File: config.mk
export PLATFORM = asap7
export DESIGN_NAME = wave_display_flat
export DESIGN_NICKNAME = d
export VERILOG_FILES = /design/src/rtl/wave_display_pkg.sv /design/src/rtl/wave_display_if.sv /design/src/rtl/dffr.sv /design/src/rtl/dffre.sv /design/src/rtl/wave_display_span_cmp.sv /design/src/rtl/wave_display.sv /design/src/flat_wrapper.sv
export SDC_FILE = /design/constraint.sdc
export NUM_CORES = 1
export LEC_CHECK = 0
export BUFFER_PORTS_ARGS = -buffer_cell BUFx3_ASAP7_75t_R
export CAP_MARGIN = 30
export CORE_MARGIN = 2.5
export CORE_UTILIZATION = 45
export CORNER = BC
export DETAILED_ROUTE_END_ITERATION = 8
export MAX_ROUTING_LAYER = M5
export PLACE_DENSITY = 0.74
export SETUP_SLACK_MARGIN = 50.0
export SLEW_MARGIN = 20
export SYNTH_ARGS = -nofsm -noshare
export SYNTH_HDL_FRONTEND = slang
export SYNTH_SLANG_ARGS = --single-unit
export TNS_END_PERCENT = 20
File: constraint.sdc
# times in ps, capacitances in fF
create_clock -name clk -period 400 [get_ports clk]
set_input_delay 20 -clock clk [delete_from_list [all_inputs] [get_ports clk]]
set_output_delay 20 -clock clk [all_outputs]
set_load 2 [all_outputs]
File: src/rtl/wave_display_pkg.sv
// Shared types and constants for the waveform display reader: FSM encoding,
// display-quadrant geometry and default trace/grid colors.
package wave_display_pkg;

  typedef enum logic {
    IDLE = 1'b0,
    DRAW = 1'b1
  } state_e;

  // Top-right quadrant: x in 512..1023, y in the upper half of the frame.
  localparam logic [1:0] REGION_X_QUAD = 2'b01;
  localparam logic       REGION_Y_HALF = 1'b0;

  localparam logic [23:0] DEFAULT_WAVE_COLOR = 24'hFFFFFF;
  localparam logic [23:0] DEFAULT_GRID_COLOR = 24'h404040;

  function automatic logic in_region(input logic valid, input logic [10:0] x, input logic [9:0] y);
    return valid && (x[10:9] == REGION_X_QUAD) && (y[9] == REGION_Y_HALF);
  endfunction

endpackage

File: src/rtl/wave_display_if.sv
// Raster, sample-RAM read port and pixel output bundle of the waveform display.
// The slave side is the display block; the master side is raster/RAM/sink.
interface wave_display_if;

  logic [10:0] x;
  logic [9:0]  y;
  logic        valid;
  logic        read_index;
  logic [7:0]  read_value;
  logic [8:0]  read_address;
  logic        valid_pixel;
  logic [7:0]  r;
  logic [7:0]  g;
  logic [7:0]  b;
  logic        wave_display_idle;

  modport master (
    output x, y, valid, read_index, read_value,
    input  read_address, valid_pixel, r, g, b, wave_display_idle
  );

  modport slave (
    input  x, y, valid, read_index, read_value,
    output read_address, valid_pixel, r, g, b, wave_display_idle
  );

endinterface

File: src/rtl/dffr.sv
// Register with synchronous active-high reset to zero.
module dffr #(
  parameter int WIDTH = 1
) (
  input  logic             clk,
  input  logic             r,
  input  logic [WIDTH-1:0] d,
  output logic [WIDTH-1:0] q
);

  // reset-dominant storage
  always_ff @(posedge clk) begin
    if (r) begin
      q <= {WIDTH{1'b0}};
    end else begin
      q <= d;
    end
  end

endmodule

File: src/rtl/dffre.sv
// Register with synchronous active-high reset to zero and load enable.
module dffre #(
  parameter int WIDTH = 1
) (
  input  logic             clk,
  input  logic             r,
  input  logic             en,
  input  logic [WIDTH-1:0] d,
  output logic [WIDTH-1:0] q
);

  // reset-dominant storage, loads only when enabled
  always_ff @(posedge clk) begin
    if (r) begin
      q <= {WIDTH{1'b0}};
    end else if (en) begin
      q <= d;
    end else begin
      q <= q;
    end
  end

endmodule

File: src/rtl/wave_display_span_cmp.sv
// Decides whether a display row lies on the vertical segment joining two
// consecutive samples (inclusive, unsigned 8-bit).
module wave_display_span_cmp (
  input  logic [7:0] prev,
  input  logic [7:0] cur,
  input  logic [7:0] row,
  output logic       hit
);

  logic [7:0] lo_s;
  logic [7:0] hi_s;

  // order the segment endpoints
  always_comb begin
    if (prev <= cur) begin
      lo_s = prev;
      hi_s = cur;
    end else begin
      lo_s = cur;
      hi_s = prev;
    end
  end

  assign hit = (row >= lo_s) && (row <= hi_s);

endmodule

File: src/rtl/wave_display.sv
// Waveform display reader: scans the idle sample buffer along with the raster
// and draws a connected trace in the top-right quadrant. WAVE_DISPLAY_GRID_EN adds a grid.
module wave_display
  import wave_display_pkg::*;
#(
  parameter logic [23:0] WAVE_COLOR = DEFAULT_WAVE_COLOR,
  parameter logic [23:0] GRID_COLOR = DEFAULT_GRID_COLOR
) (
  input  logic          clk,
  input  logic          reset,
  wave_display_if.slave bus
);

  logic       state_r;
  state_e     state_next_s;
  logic       buf_r;
  logic       buf_next_s;
  logic       region0_s;
  logic       leave_s;
  logic [8:0] read_address_s;

  logic       region1_r;
  logic       valid1_r;
  logic [7:0] col1_r;
  logic [7:0] row1_r;
  logic [7:0] cur_s;
  logic [7:0] cur_r;
  logic [7:0] last_col_r;
  logic [7:0] prev_r;
  logic [7:0] prev_s;
  logic       span_hit_s;
  logic [23:0] color_s;
  logic [23:0] color_r;
  logic       valid_pixel_r;

  assign region0_s = in_region(bus.valid, bus.x, bus.y);
  assign leave_s   = bus.valid && (bus.y[9] != REGION_Y_HALF);

  dffr #(.WIDTH(1)) u_state (.clk(clk), .r(reset), .d(state_next_s), .q(state_r));
  dffr #(.WIDTH(1)) u_buf   (.clk(clk), .r(reset), .d(buf_next_s),   .q(buf_r));

  // next-state: enter on the first visible quadrant pixel, leave on the lower half
  always_comb begin
    state_next_s = IDLE;
    case (state_e'(state_r))
      IDLE: begin
        if (region0_s) state_next_s = DRAW;
        else           state_next_s = IDLE;
      end
      DRAW: begin
        if (leave_s) state_next_s = IDLE;
        else         state_next_s = DRAW;
      end
      default: state_next_s = IDLE;
    endcase
  end

  // buffer select is latched on entry so the first column already reads the new buffer
  always_comb begin
    buf_next_s     = buf_r;
    read_address_s = {buf_r, 8'd0};
    if ((state_e'(state_r) == IDLE) && region0_s) begin
      buf_next_s = ~bus.read_index;
    end else begin
      buf_next_s = buf_r;
    end
    if (state_next_s == DRAW) begin
      read_address_s = {buf_next_s, bus.x[8:1]};
    end else begin
      read_address_s = {buf_next_s, 8'd0};
    end
  end

  assign bus.read_address      = read_address_s;
  assign bus.wave_display_idle = (state_e'(state_r) == IDLE);

  dffr #(.WIDTH(1)) u_region1 (.clk(clk), .r(reset), .d(region0_s),   .q(region1_r));
  dffr #(.WIDTH(1)) u_valid1  (.clk(clk), .r(reset), .d(bus.valid),   .q(valid1_r));
  dffr #(.WIDTH(8)) u_col1    (.clk(clk), .r(reset), .d(bus.x[8:1]),  .q(col1_r));
  dffr #(.WIDTH(8)) u_row1    (.clk(clk), .r(reset), .d(bus.y[8:1]),  .q(row1_r));

  // Offset-binary sample inverted so larger values sit nearer the top of the screen.
  assign cur_s = ~bus.read_value;

  // previous sample follows the column; column 0 restarts the trace to avoid a wrap line
  always_comb begin
    prev_s = prev_r;
    if (col1_r == 8'd0) begin
      prev_s = cur_s;
    end else if (col1_r != last_col_r) begin
      prev_s = cur_r;
    end else begin
      prev_s = prev_r;
    end
  end

  dffre #(.WIDTH(8)) u_cur      (.clk(clk), .r(reset), .en(region1_r), .d(cur_s),  .q(cur_r));
  dffre #(.WIDTH(8)) u_last_col (.clk(clk), .r(reset), .en(region1_r), .d(col1_r), .q(last_col_r));
  dffre #(.WIDTH(8)) u_prev     (.clk(clk), .r(reset), .en(region1_r), .d(prev_s), .q(prev_r));

  wave_display_span_cmp u_span (
    .prev(prev_s),
    .cur (cur_s),
    .row (row1_r),
    .hit (span_hit_s)
  );

`ifdef WAVE_DISPLAY_GRID_EN
  logic grid0_s;
  logic grid1_r;

  assign grid0_s = (bus.x[5:0] == 6'd0) || (bus.y[5:0] == 6'd0);
  dffr #(.WIDTH(1)) u_grid1 (.clk(clk), .r(reset), .d(grid0_s), .q(grid1_r));
`else
  // Grid-only inputs have no consumer in this build.
  logic unused_grid_s;
  assign unused_grid_s = ^{bus.x[0], bus.y[0], GRID_COLOR};
`endif

  // pixel color: trace wins over grid, everything else black
  always_comb begin
    color_s = 24'h000000;
    if (region1_r && span_hit_s) begin
      color_s = WAVE_COLOR;
`ifdef WAVE_DISPLAY_GRID_EN
    end else if (region1_r && grid1_r) begin
      color_s = GRID_COLOR;
`endif
    end else begin
      color_s = 24'h000000;
    end
  end

  dffr #(.WIDTH(24)) u_color (.clk(clk), .r(reset), .d(color_s),  .q(color_r));
  dffr #(.WIDTH(1))  u_vpix  (.clk(clk), .r(reset), .d(valid1_r), .q(valid_pixel_r));

  assign bus.valid_pixel = valid_pixel_r;
  assign bus.r           = color_r[23:16];
  assign bus.g           = color_r[15:8];
  assign bus.b           = color_r[7:0];

endmodule

File: src/flat_wrapper.sv
// flat-port wrapper written by rule: the top's interface ports become plain ports
module wave_display_flat import wave_display_pkg::*;
#(
  parameter logic [23:0] WAVE_COLOR = DEFAULT_WAVE_COLOR,
  parameter logic [23:0] GRID_COLOR = DEFAULT_GRID_COLOR
)
  (clk, reset, bus_x, bus_y, bus_valid, bus_read_index, bus_read_value, bus_read_address, bus_valid_pixel, bus_r, bus_g, bus_b, bus_wave_display_idle);
  wave_display_if bus_i ();
  input  logic clk;
  input  logic reset;
  input wire logic [$bits(bus_i.x)-1:0] bus_x;
  input wire logic [$bits(bus_i.y)-1:0] bus_y;
  input wire logic [$bits(bus_i.valid)-1:0] bus_valid;
  input wire logic [$bits(bus_i.read_index)-1:0] bus_read_index;
  input wire logic [$bits(bus_i.read_value)-1:0] bus_read_value;
  output wire logic [$bits(bus_i.read_address)-1:0] bus_read_address;
  output wire logic [$bits(bus_i.valid_pixel)-1:0] bus_valid_pixel;
  output wire logic [$bits(bus_i.r)-1:0] bus_r;
  output wire logic [$bits(bus_i.g)-1:0] bus_g;
  output wire logic [$bits(bus_i.b)-1:0] bus_b;
  output wire logic [$bits(bus_i.wave_display_idle)-1:0] bus_wave_display_idle;
  assign bus_i.x = bus_x;
  assign bus_i.y = bus_y;
  assign bus_i.valid = bus_valid;
  assign bus_i.read_index = bus_read_index;
  assign bus_i.read_value = bus_read_value;
  assign bus_read_address = bus_i.read_address;
  assign bus_valid_pixel = bus_i.valid_pixel;
  assign bus_r = bus_i.r;
  assign bus_g = bus_i.g;
  assign bus_b = bus_i.b;
  assign bus_wave_display_idle = bus_i.wave_display_idle;
  wave_display #(.WAVE_COLOR(WAVE_COLOR), .GRID_COLOR(GRID_COLOR)) u_core (.clk(clk), .reset(reset), .bus(bus_i));
endmodule
==> results.ini, run 1 <==
[status]
status=finished, final reports clean

[logic_synthesis]
synth-seq-cells=46
syn_area_per_cell_sq_um=0.121
syn_inst=407
ys_types=42
synth_seq_area_share=0.272
synth.cell_area_sq_um=49.4
yosys_warnings=1
syn_nets=440

[routing]
wl_m4_microns=114
avgViaCountPerCell=6.85
wl_m2_microns=389
vias=3902
drtPass1Iterations=4
ant_nets=0
drt-wirelength-per-cell_microns=1.94
drt_wl_total_microns=1110
dr_wl_m3_microns=568
drc_errors=0
drt_iter0_drc=130

[setup_path]
cp-start-kind=register
critPathCaptureType=register
cp.required_ps=442
slowest_delay_ps=52
path_buf_inv=2
cp_cell_sequence=XOR2x2, OR4x1, BUFx3, OR5x1, OA211x2, AND5x1, OA211x2, BUFx6f, OR3x1, OA211x2, AO221x1, OA211x2, OA21x2, OA211x2
cp-startpoint=u_core.u_col1.q[3]$_SDFF_PP0_
crit_slowest_cell=DFFHQNx1
path_delay_family=compound AO/OA/AOI/OAI gates
crit_fanout=6
crit_type=reg -> reg
path_common_cell=OA211x2
arrival_ps=432
reg2reg_from=u_core.u_col1.q[3]$_SDFF_PP0_

[floorplan]
die_w_microns=15.5
core_sq_um=107
rows=38
ioPinCount=68
die_h_microns=15.5
die_area_sq_um=239
initial_utilization=0.462

[clock_network]
ctsRootBufferMaster=BUFx2
cts_buffer_depth=2
clock_latency_ps=41
cts_made_buffers=5
htreeDepth=2
cts_tree=done
cts.clk_slew.worst_paths_ps=32
clock-sinks=46

[timing]
slew_headroom=0.550
skew_ps=3.40
setup-tns-final_ps=0
setup_viol=0
max_freq_mhz=2560
fin_crit_ps=390
hold_slack_ps=4.87
slew_violations=0
worstMarginPinSlew_ps=144
period_share=0.975
rsz0062_at_grt=yes
hold_violations=0

[finish]
design_area_sq_um=60.1
final_nets=527
drive_gt1_frac=0.526
area_delta_synth_final_pct=21.7
antenna_cells=0
n_fill_cell=560
postLayoutCoreUtil=0.562

[power_and_ir_drop]
power_density_nw_per_um2=8300
peakVddDrop_v=0.00288
p_total_uw=498
leakage_uw=0.0422

[placed_design]
gp_congestion=0.656
dpl_cell_area_sq_um=55.0
port-buffer-count=65
dpl.hpwl_microns=847

[global_routing]
grt_pass1_wl_microns=1750
grt_usage=0.0700
first_global_vias=3684
gr-total-overflow=0
grt_max_degree=45

[worst_hold_path]
hp-start=reset
worstHoldPathType=in -> reg

[run]
cap_viol_max_count=0

## worst min-delay path, stage by stage
cell    delay (ps)
BUFx2           10
BUFx3           12
BUFx2           12
NOR2x1           5
## sequential cells by signal, summed over array words and instances (netlist names)
register,cells
u_core.u_state.q,1
u_core.u_valid1.q,1
u_core.u_color.q,1
u_core.u_last_col.q,8
u_core.u_row1.q,8
u_core.u_buf.q,1
u_core.u_prev.q,8
u_core.u_col1.q,8
u_core.u_cur.q,8
u_core.u_vpix.q,1
u_core.u_region1.q,1
## cell usage in the layout, fill, tap and decap left out, types with 12 or more instances in the layout
| cell type | count |
|---|---|
| NAND2x1 | 39 |
| OA211x2 | 36 |
| OR3x1 | 15 |
| DFFHQNx1 | 45 |
| BUFx3 | 83 |
| AND3x1 | 14 |
| OA21x2 | 20 |
| AO21x1 | 20 |
| INVx1 | 35 |
| AOI21x1 | 12 |
| BUFx2 | 43 |
| AND2x2 | 34 |
## cell type report
type	instances	area [sq um]	area share
clock buffers	7	1.24	0.0206
inverters	35	1.53	0.0255
multi-input cells	278	30.5	0.508
flip-flops and latches	46	13.4	0.224
well taps	76	2.22	0.0369
repair buffers	128	11.1	0.185
## metrics by stage
stage / cells / worst slack [ps]
final: 570 / 10.0
after global routing: 570 / 4.36
after CTS: 567 / 10.9
after detailed placement: 517 / -0.0870
after global placement: 517 / 3.58
after floorplan: 407 / 29.5
## logic make-up after synthesis
| group | count (synthesis) | share of synthesized area |
|---|---|---|
| xor+xnor | 22 | 0.0724 |
| compound gates | 121 | 0.288 |
| flops | 46 | 0.272 |
| simple gates | 133 | 0.253 |
| buf+inv | 83 | 0.110 |
| fa+ha+maj | 2 | 0.00532 |
## synthesized netlist by cell type, drive strengths merged
cell type,number,share of area
AO221,9,0.027
NOR3,2,0.0065
AOI21,12,0.028
AO21,20,0.035
NAND3,1,0.0032
NAND2,39,0.069
OAI21,5,0.012
OR4,6,0.012
OR3,17,0.031
INV,35,0.031
DFFHQN,46,0.27
AO33,1,0.0030
OA21,20,0.041
AO32,1,0.0024
OR5,2,0.0047
AND4,5,0.011
AO31,1,0.0047
MAJ,2,0.0053
OA211,36,0.085
BUF,48,0.079
NOR2,6,0.012
OAI22,3,0.0089
OA22,2,0.0059
XNOR2,12,0.039
AOI22,2,0.0059
AND5,4,0.013
AND2,34,0.060
AOI211,5,0.018
AO22,4,0.011
AND3,14,0.025
XOR2,10,0.033
OR2,3,0.0053
## metal layers
layer,vias up,share of wire,track usage
M1,1579,-,-
M2,2072,0.35,0.105
M3,203,0.51,0.116
M4,48,0.10,0.0265
M5,0,0.032,0.0109
M6,0,0,-
M7,-,0,-
## worst paths after layout
check | to | slack [ps] | depth (start not counted)
worst max-delay path | u_core.u_color.q[22]$_SDFF_PP0_ | 10 | 14
worst min-delay path | u_core.u_vpix.q$_SDFF_PP0_ | 5 | 4
worst max register to register | u_core.u_color.q[22]$_SDFF_PP0_ | 10 | 14
worst min register to register | u_core.u_vpix.q$_SDFF_PP0_ | 34 | 1
## what timing repair did
item                                   CTS  global route
setup buffers                            6             0
endpoints found under the hold margin   18             1
pin swaps                               17            10
resized for setup                        3             1
setup endpoints to repair                1             1
hold buffers                            36             1
gates cloned                             1             0
## where the power goes
part / total, uW / internal, uW / switching (uW)
sequential: 186 / 178 / 8.09
combinational: 168 / 93.6 / 74.4
clock: 144 / 83.8 / 60.4
(Power assumes the default switching activity.)
==> run 2, diff against run 1 <==
--- a/config.mk
+++ b/config.mk
@@ -5,6 +5,7 @@
 export SDC_FILE = /design/constraint.sdc
 export NUM_CORES = 1
 export LEC_CHECK = 0
+export ABC_AREA = 1
 export BUFFER_PORTS_ARGS = -buffer_cell BUFx3_ASAP7_75t_R
 export CAP_MARGIN = 30
 export CORE_MARGIN = 2.5
@@ -12,7 +13,7 @@
 export CORNER = BC
 export DETAILED_ROUTE_END_ITERATION = 8
 export MAX_ROUTING_LAYER = M5
-export PLACE_DENSITY = 0.74
+export PLACE_DENSITY = 0.73
 export SETUP_SLACK_MARGIN = 50.0
 export SLEW_MARGIN = 20
 export SYNTH_ARGS = -nofsm -noshare
==> results.ini, run 2 <==
[global_routing]
gr-total-overflow=0
grt_pass1_wl_microns=2100
grt_usage=0.0729
busiest_layer=M3
grt_max_degree=33
gr-usage-m2=0.116
use_m3=0.123
m4_usage=0.0167
first_global_vias=4450

[routing]
drt_wl_total_microns=1280
drtPass1Iterations=4
dr_wl_m3_microns=657
ant_nets=0
wl_m4_microns=104
avgViaCountPerCell=6.29
drt_iter0_drc=96
drc_errors=0
vias=4589
wl_m2_microns=480
drt-wirelength-per-cell_microns=1.76

[floorplan]
initial_utilization=0.466
ioPinCount=68
core_sq_um=132
die_w_microns=16.7
die_area_sq_um=279
rows=42
die_h_microns=16.7

[clock_network]
cts.clk_slew.worst_paths_ps=21
clock-sinks=46
cts_buffer_depth=2
ctsRootBufferMaster=BUFx4
htreeDepth=2
cts_made_buffers=5
cts_tree=done
clock_latency_ps=43

[timing]
fin_crit_ps=366
slew_headroom=0.486
setup-tns-final_ps=0
skew_ps=2.65
hold_violations=0
rsz0062_at_grt=yes
max_freq_mhz=2740
period_share=0.914
setup_viol=0
worstMarginPinSlew_ps=165
slew_violations=0
fin_ws_ps=34.4

[placed_design]
gp_congestion=0.602
dpl.hpwl_microns=1000
port-buffer-count=65
preCtsSetupSlack_ps=19.9

[setup_path]
crit_type=reg -> reg
cp_cell_sequence=BUFx3, XNOR2x1, NAND2x2, NOR2x2, BUFx6f, NAND3x1, NAND2x1, OAI21x1, NAND2x1, NAND2x2, INVx2, NAND2x2, NOR2x1, OAI21x1, BUFx6f, NAND2x2, NAND2x1, XOR2x1, NAND2x1, NOR2x1, INVx1, NOR2x1, NOR2x1, NOR2x2
cp-start-kind=register
reg2reg_depth=24
reg2reg_from=u_core.u_col1.q[4]$_SDFF_PP0_
rr_endpoint=u_core.u_color.q[22]$_SDFF_PP0_
cp.required_ps=436
crit_slowest_cell=DFFHQNx1
reg2reg_slack_ps=34
slowest_delay_ps=44
arrival_ps=401
path_delay_family=simple AND/OR/NAND/NOR gates
crit_fanout=6
path_buf_inv=5
critPathCaptureType=register

[logic_synthesis]
synth_top_cell_area_share=0.218
synth_seq_area_share=0.218
yosys-top-cells-area=DFFHQNx1, OAI21x1, NAND2x1
syn_area_per_cell_sq_um=0.115
syn_nets=570
synth.cell_area_sq_um=61.6
synth_top_area_cell=DFFHQNx1
yosys_warnings=1
async_flop_share=0
synth-seq-cells=46
ys_types=31
yosysMostFrequentCell=NAND2x1
synth_common_cells=NAND2x1, OAI21x1, NOR2x1
syn_inst=537
synth_flop_cell=DFFHQNx1

[power_and_ir_drop]
pwr-share-comb=0.429
clkPwrFrac=0.217
power_frac_seq=0.355
internal_power_uw=326
switching_share=0.374
power_density_nw_per_um2=7010
leakage_uw=0.0518
peakVddDrop_v=0.00263
switchingPower_uw=195

[worst_hold_path]
worstHoldPathType=in -> reg
worstHoldEndpoint=u_core.u_cur.q[5]$_SDFFE_PP0P_
hp-start=bus_read_value[5]
holdPathStages=3

[finish]
final_cell_mix=BUFx3, NAND2x1, OAI21x1
area_delta_synth_final_pct=20.6
drive_gt1_frac=0.384
layout_commonest_cell=BUFx3
seqCellArea_sq_um=13.5
final_nets=677
antenna_cells=0
n_fill_cell=677
multiInputGateArea_sq_um=41.8

[status]
status=finished, final reports clean

[run]
cap_viol_max_count=0

## run 2: logic make-up after synthesis
logic type / Yosys count / share of synthesized area
xor+xnor: 20 / 0.0542
buf+inv: 105 / 0.110
compound gates: 157 / 0.284
simple gates: 208 / 0.333
flops: 46 / 0.218
fa+ha+maj: 1 / 0.00213
## run 2: repair_timing
action                     4_1_cts  5_1_grt
hold endpoints to repair        20        0
setup buffers                   22        5
setup endpoints to repair        1        1
resized for setup               13        4
cloned                           2        0
pin swaps                       13       10
hold buffers                    40        0
## run 2: how the worst max path moves through the flow
stage,startpoint,endpoint,cells past startpoint
6_report,u_core.u_col1.q[4]$_SDFF_PP0_,u_core.u_color.q[22]$_SDFF_PP0_,24
5_1_grt,u_core.u_col1.q[4]$_SDFF_PP0_,u_core.u_color.q[22]$_SDFF_PP0_,24
4_1_cts,u_core.u_col1.q[4]$_SDFF_PP0_,u_core.u_color.q[22]$_SDFF_PP0_,23
3_5_place_dp,u_core.u_last_col.q[4]$_SDFFE_PP0P_,u_core.u_color.q[22]$_SDFF_PP0_,22
3_3_place_gp,u_core.u_col1.q[4]$_SDFF_PP0_,u_core.u_color.q[22]$_SDFF_PP0_,22
2_1_floorplan,u_core.u_last_col.q[7]$_SDFFE_PP0P_,u_core.u_color.q[22]$_SDFF_PP0_,20
## run 2: final cells by class
cell class,count,area share
multi-input combinational,386,0.563
sequential,46,0.181
timing repair buffer,150,0.178
tap,84,0.0329
inverter,55,0.0328
clock buffer,7,0.0110
clock inverter,1,0.00137
## run 2: per-stage QoR
step / utilization / cells / hold slack [ps] / power, uW / area (sq um)
finish: 0.562 / 729 / 2.08 / 521 / 74.3
detailed placement: 0.508 / 652 / 33.1 / 390 / 67.2
global route: 0.562 / 729 / 1.60 / 537 / 74.3
CTS: 0.558 / 724 / 0.474 / 520 / 73.7
floorplan: - / 537 / 21.3 / 365 / 61.8
global placement: 0.508 / 652 / 33.1 / 387 / 67.2
## run 2: worst reg2reg max path: stages, from the launching register on
cell,delay [ps]
DFFHQNx1,44
BUFx3,19
XNOR2x1,17
NAND2x2,11
NOR2x2,11
BUFx6f,18
NAND3x1,14
NAND2x1,12
OAI21x1,12
NAND2x1,15
NAND2x2,18
INVx2,9
NAND2x2,11
NOR2x1,10
OAI21x1,20
BUFx6f,21
NAND2x2,11
NAND2x1,11
XOR2x1,18
NAND2x1,8
NOR2x1,11
INVx1,9
NOR2x1,9
NOR2x1,11
NOR2x2,8
## run 2: per-layer routing
| metal | share of wire | vias to the layer above |
|---|---|---|
| M7 | 0 | - |
| M2 | 0.37 | 2455 |
| M3 | 0.51 | 185 |
| M1 | - | 1909 |
| M4 | 0.081 | 40 |
| M6 | 0 | 0 |
| M5 | 0.030 | 0 |
## run 2: power by group through the flow
stage | Combinational (uW) | Clock [uW] | Sequential, uW
2_1_floorplan | 174 | 0 | 191
3_3_place_gp | 196 | 0 | 192
3_5_place_dp | 198 | 0 | 192
4_1_cts | 221 | 114 | 185
5_1_grt | 234 | 118 | 185
6_report | 224 | 113 | 185
==> run 3, diff against run 2 <==
--- a/config.mk
+++ b/config.mk
@@ -8,12 +8,14 @@
 export ABC_AREA = 1
 export BUFFER_PORTS_ARGS = -buffer_cell BUFx3_ASAP7_75t_R
 export CAP_MARGIN = 30
+export CELL_PAD_IN_SITES_DETAIL_PLACEMENT = 2
+export CELL_PAD_IN_SITES_GLOBAL_PLACEMENT = 2
 export CORE_MARGIN = 2.5
-export CORE_UTILIZATION = 45
+export CORE_UTILIZATION = 37
 export CORNER = BC
 export DETAILED_ROUTE_END_ITERATION = 8
 export MAX_ROUTING_LAYER = M5
-export PLACE_DENSITY = 0.73
+export PLACE_DENSITY = 0.89
 export SETUP_SLACK_MARGIN = 50.0
 export SLEW_MARGIN = 20
 export SYNTH_ARGS = -nofsm -noshare
==> results.ini, run 3 (synthesis results as in run 2) <==
[floorplan]
initial_utilization=0.378
die_w_microns=17.9
rows=47
die_h_microns=17.9
die_area_sq_um=321
ioPinCount=68
core_sq_um=163

[setup_path]
crit_fanout=6
cp_cell_sequence=BUFx3, XNOR2x1, NAND2x1, NOR2x2, NAND2x2, BUFx6f, OAI21x1, NOR2x1, NAND2x1, AOI21x1, AOI21x1, NOR2x1, OAI21x1, BUFx10, BUFx4f, NAND2x2, AOI21x1, INVx1, AOI21x1, OAI21x1, AOI21x1, NOR2x1, NOR2x2
path_common_cell=AOI21x1
critPathCaptureType=register
arrival_ps=418
path_delay_family=simple AND/OR/NAND/NOR gates
crit_type=reg -> reg
crit_slowest_cell=DFFHQNx1
cp.required_ps=438
slowest_delay_ps=44
path_buf_inv=5
cp-start-kind=register

[clock_network]
cts.clk_slew.worst_paths_ps=22
cts_tree=done
clock_latency_ps=46
clock-sinks=46
htreeDepth=2
ctsRootBufferMaster=BUFx4
cts_buffer_depth=2
cts_made_buffers=5

[routing]
avgViaCountPerCell=6.52
wl_m2_microns=674
dr_wl_m3_microns=932
drt_wl_total_microns=1770
vias=4900
drt_iter0_drc=41
top_layer=M5
drtPass1Iterations=3
drt-wirelength-per-cell_microns=2.35
ant_nets=0
drc_errors=0
wl_m4_microns=110

[finish]
design_area_sq_um=76.4
antenna_cells=0
final_nets=689
drive_gt1_frac=0.396
layout_commonest_cell=BUFx3
final_cell_mix=BUFx3, NAND2x1, OAI21x1
area_delta_synth_final_pct=23.9
instances_no_fill=751

[power_and_ir_drop]
clkPwrFrac=0.237
power_frac_seq=0.332
peakVddDrop_v=0.00196
power_density_nw_per_um2=7270
internal_power_uw=347
switchingPower_uw=209
switching_share=0.376
leakage_uw=0.0532
pwr-share-comb=0.431

[timing]
setup_viol=0
fin_crit_ps=381
worstMarginPinSlew_ps=176
period_share=0.952
hold_violations=0
setup-tns-final_ps=0
skew_ps=3.32
hold_slack_ps=3.47
slew_headroom=0.450
rsz0062_at_grt=yes
max_freq_mhz=2630
slew_violations=0

[run]
cap_viol_max_count=0

[placed_design]
gp_congestion=0.600
port-buffer-count=65
dpl_cell_area_sq_um=67.9
dpl.cell_count=666
dpl.hpwl_microns=1190

[global_routing]
grt_usage=0.0866
grt_max_degree=33
first_global_vias=5031
gr-total-overflow=0
grt_pass1_wl_microns=2770

[status]
status=finished, final reports clean

[worst_hold_path]
worstHoldPathType=in -> reg

-- run 3: cell count changes in the layout (fill, tap and decap cells not counted) --
cell / before / now
BUFx3: 95 / 105
DFFHQNx1: 42 / 44
DFFHQNx2: 4 / 2
BUFx10: 0 / 1
BUFx12: 1 / 2
BUFx2: 43 / 42
BUFx4f: 1 / 2
CKINVDCx5p33: 0 / 1
INVx5: 1 / 0
NAND2x1: 64 / 63
NAND2x2: 16 / 17
NAND3x1: 14 / 13
NAND3x2: 0 / 1
-- run 3: worst min-delay path: cells and delay by family --
family	cells	cell delay, ps
buffers and inverters	3	27
AND/OR/NAND/NOR	1	14
-- run 3: per-layer routing --
metal  vias up  global-route usage
M7           -                   -
M1        1932                   -
M3         153               0.148
M5           0              0.0175
M6           0                   -
M4          36              0.0198
M2        2779               0.133
-- run 3: stage by stage --
stage | setup WS [ps] | power, uW | utilization
after floorplan | 43.4 | 365 | -
after global placement | 12.8 | 389 | 0.416
after detailed placement | 6.40 | 394 | 0.416
after CTS | 30.4 | 552 | 0.467
after global routing | 5.30 | 572 | 0.468
final | 19.3 | 555 | 0.468
-- run 3: final timing paths --
| path | depth (start not counted) | slack [ps] | start | to |
|---|---|---|---|---|
| setup / recovery | 23 | 19 | u_core.u_col1.q[2]$_SDFF_PP0_ | u_core.u_color.q[22]$_SDFF_PP0_ |
| hold / removal | 4 | 3 | bus_x[10] | u_core.u_region1.q$_SDFF_PP0_ |
| setup reg to reg | 23 | 19 | u_core.u_col1.q[2]$_SDFF_PP0_ | u_core.u_color.q[22]$_SDFF_PP0_ |
| hold reg to reg | 1 | 34 | u_core.u_valid1.q$_SDFF_PP0_ | u_core.u_vpix.q$_SDFF_PP0_ |
-- run 3: final cells by class --
type | instances | area (sq um)
tap | 94 | 2.74
clock inverter | 1 | 0.321
fill | 1062 | 86.7
sequential | 46 | 13.4
clock buffer | 7 | 0.977
multi-input combinational | 386 | 42.0
timing repair buffer | 162 | 14.4
inverter | 55 | 2.43
-- run 3: what timing repair did --
item,4_1_cts,5_1_grt
hold buffers,42,0
pin swaps,26,0
endpoints found under the setup margin,1,1
cloned,2,0
resized for setup,16,1
setup buffers,30,3
hold endpoints to repair,22,0
-- run 3: power groups by stage --
stage / clock (uW) / sequential [uW] / combinational [uW]
after floorplan: 0 / 191 / 174
after global placement: 0 / 191 / 198
after detailed placement: 0 / 191 / 203
after CTS: 134 / 184 / 234
after global routing: 138 / 185 / 249
final: 132 / 184 / 239
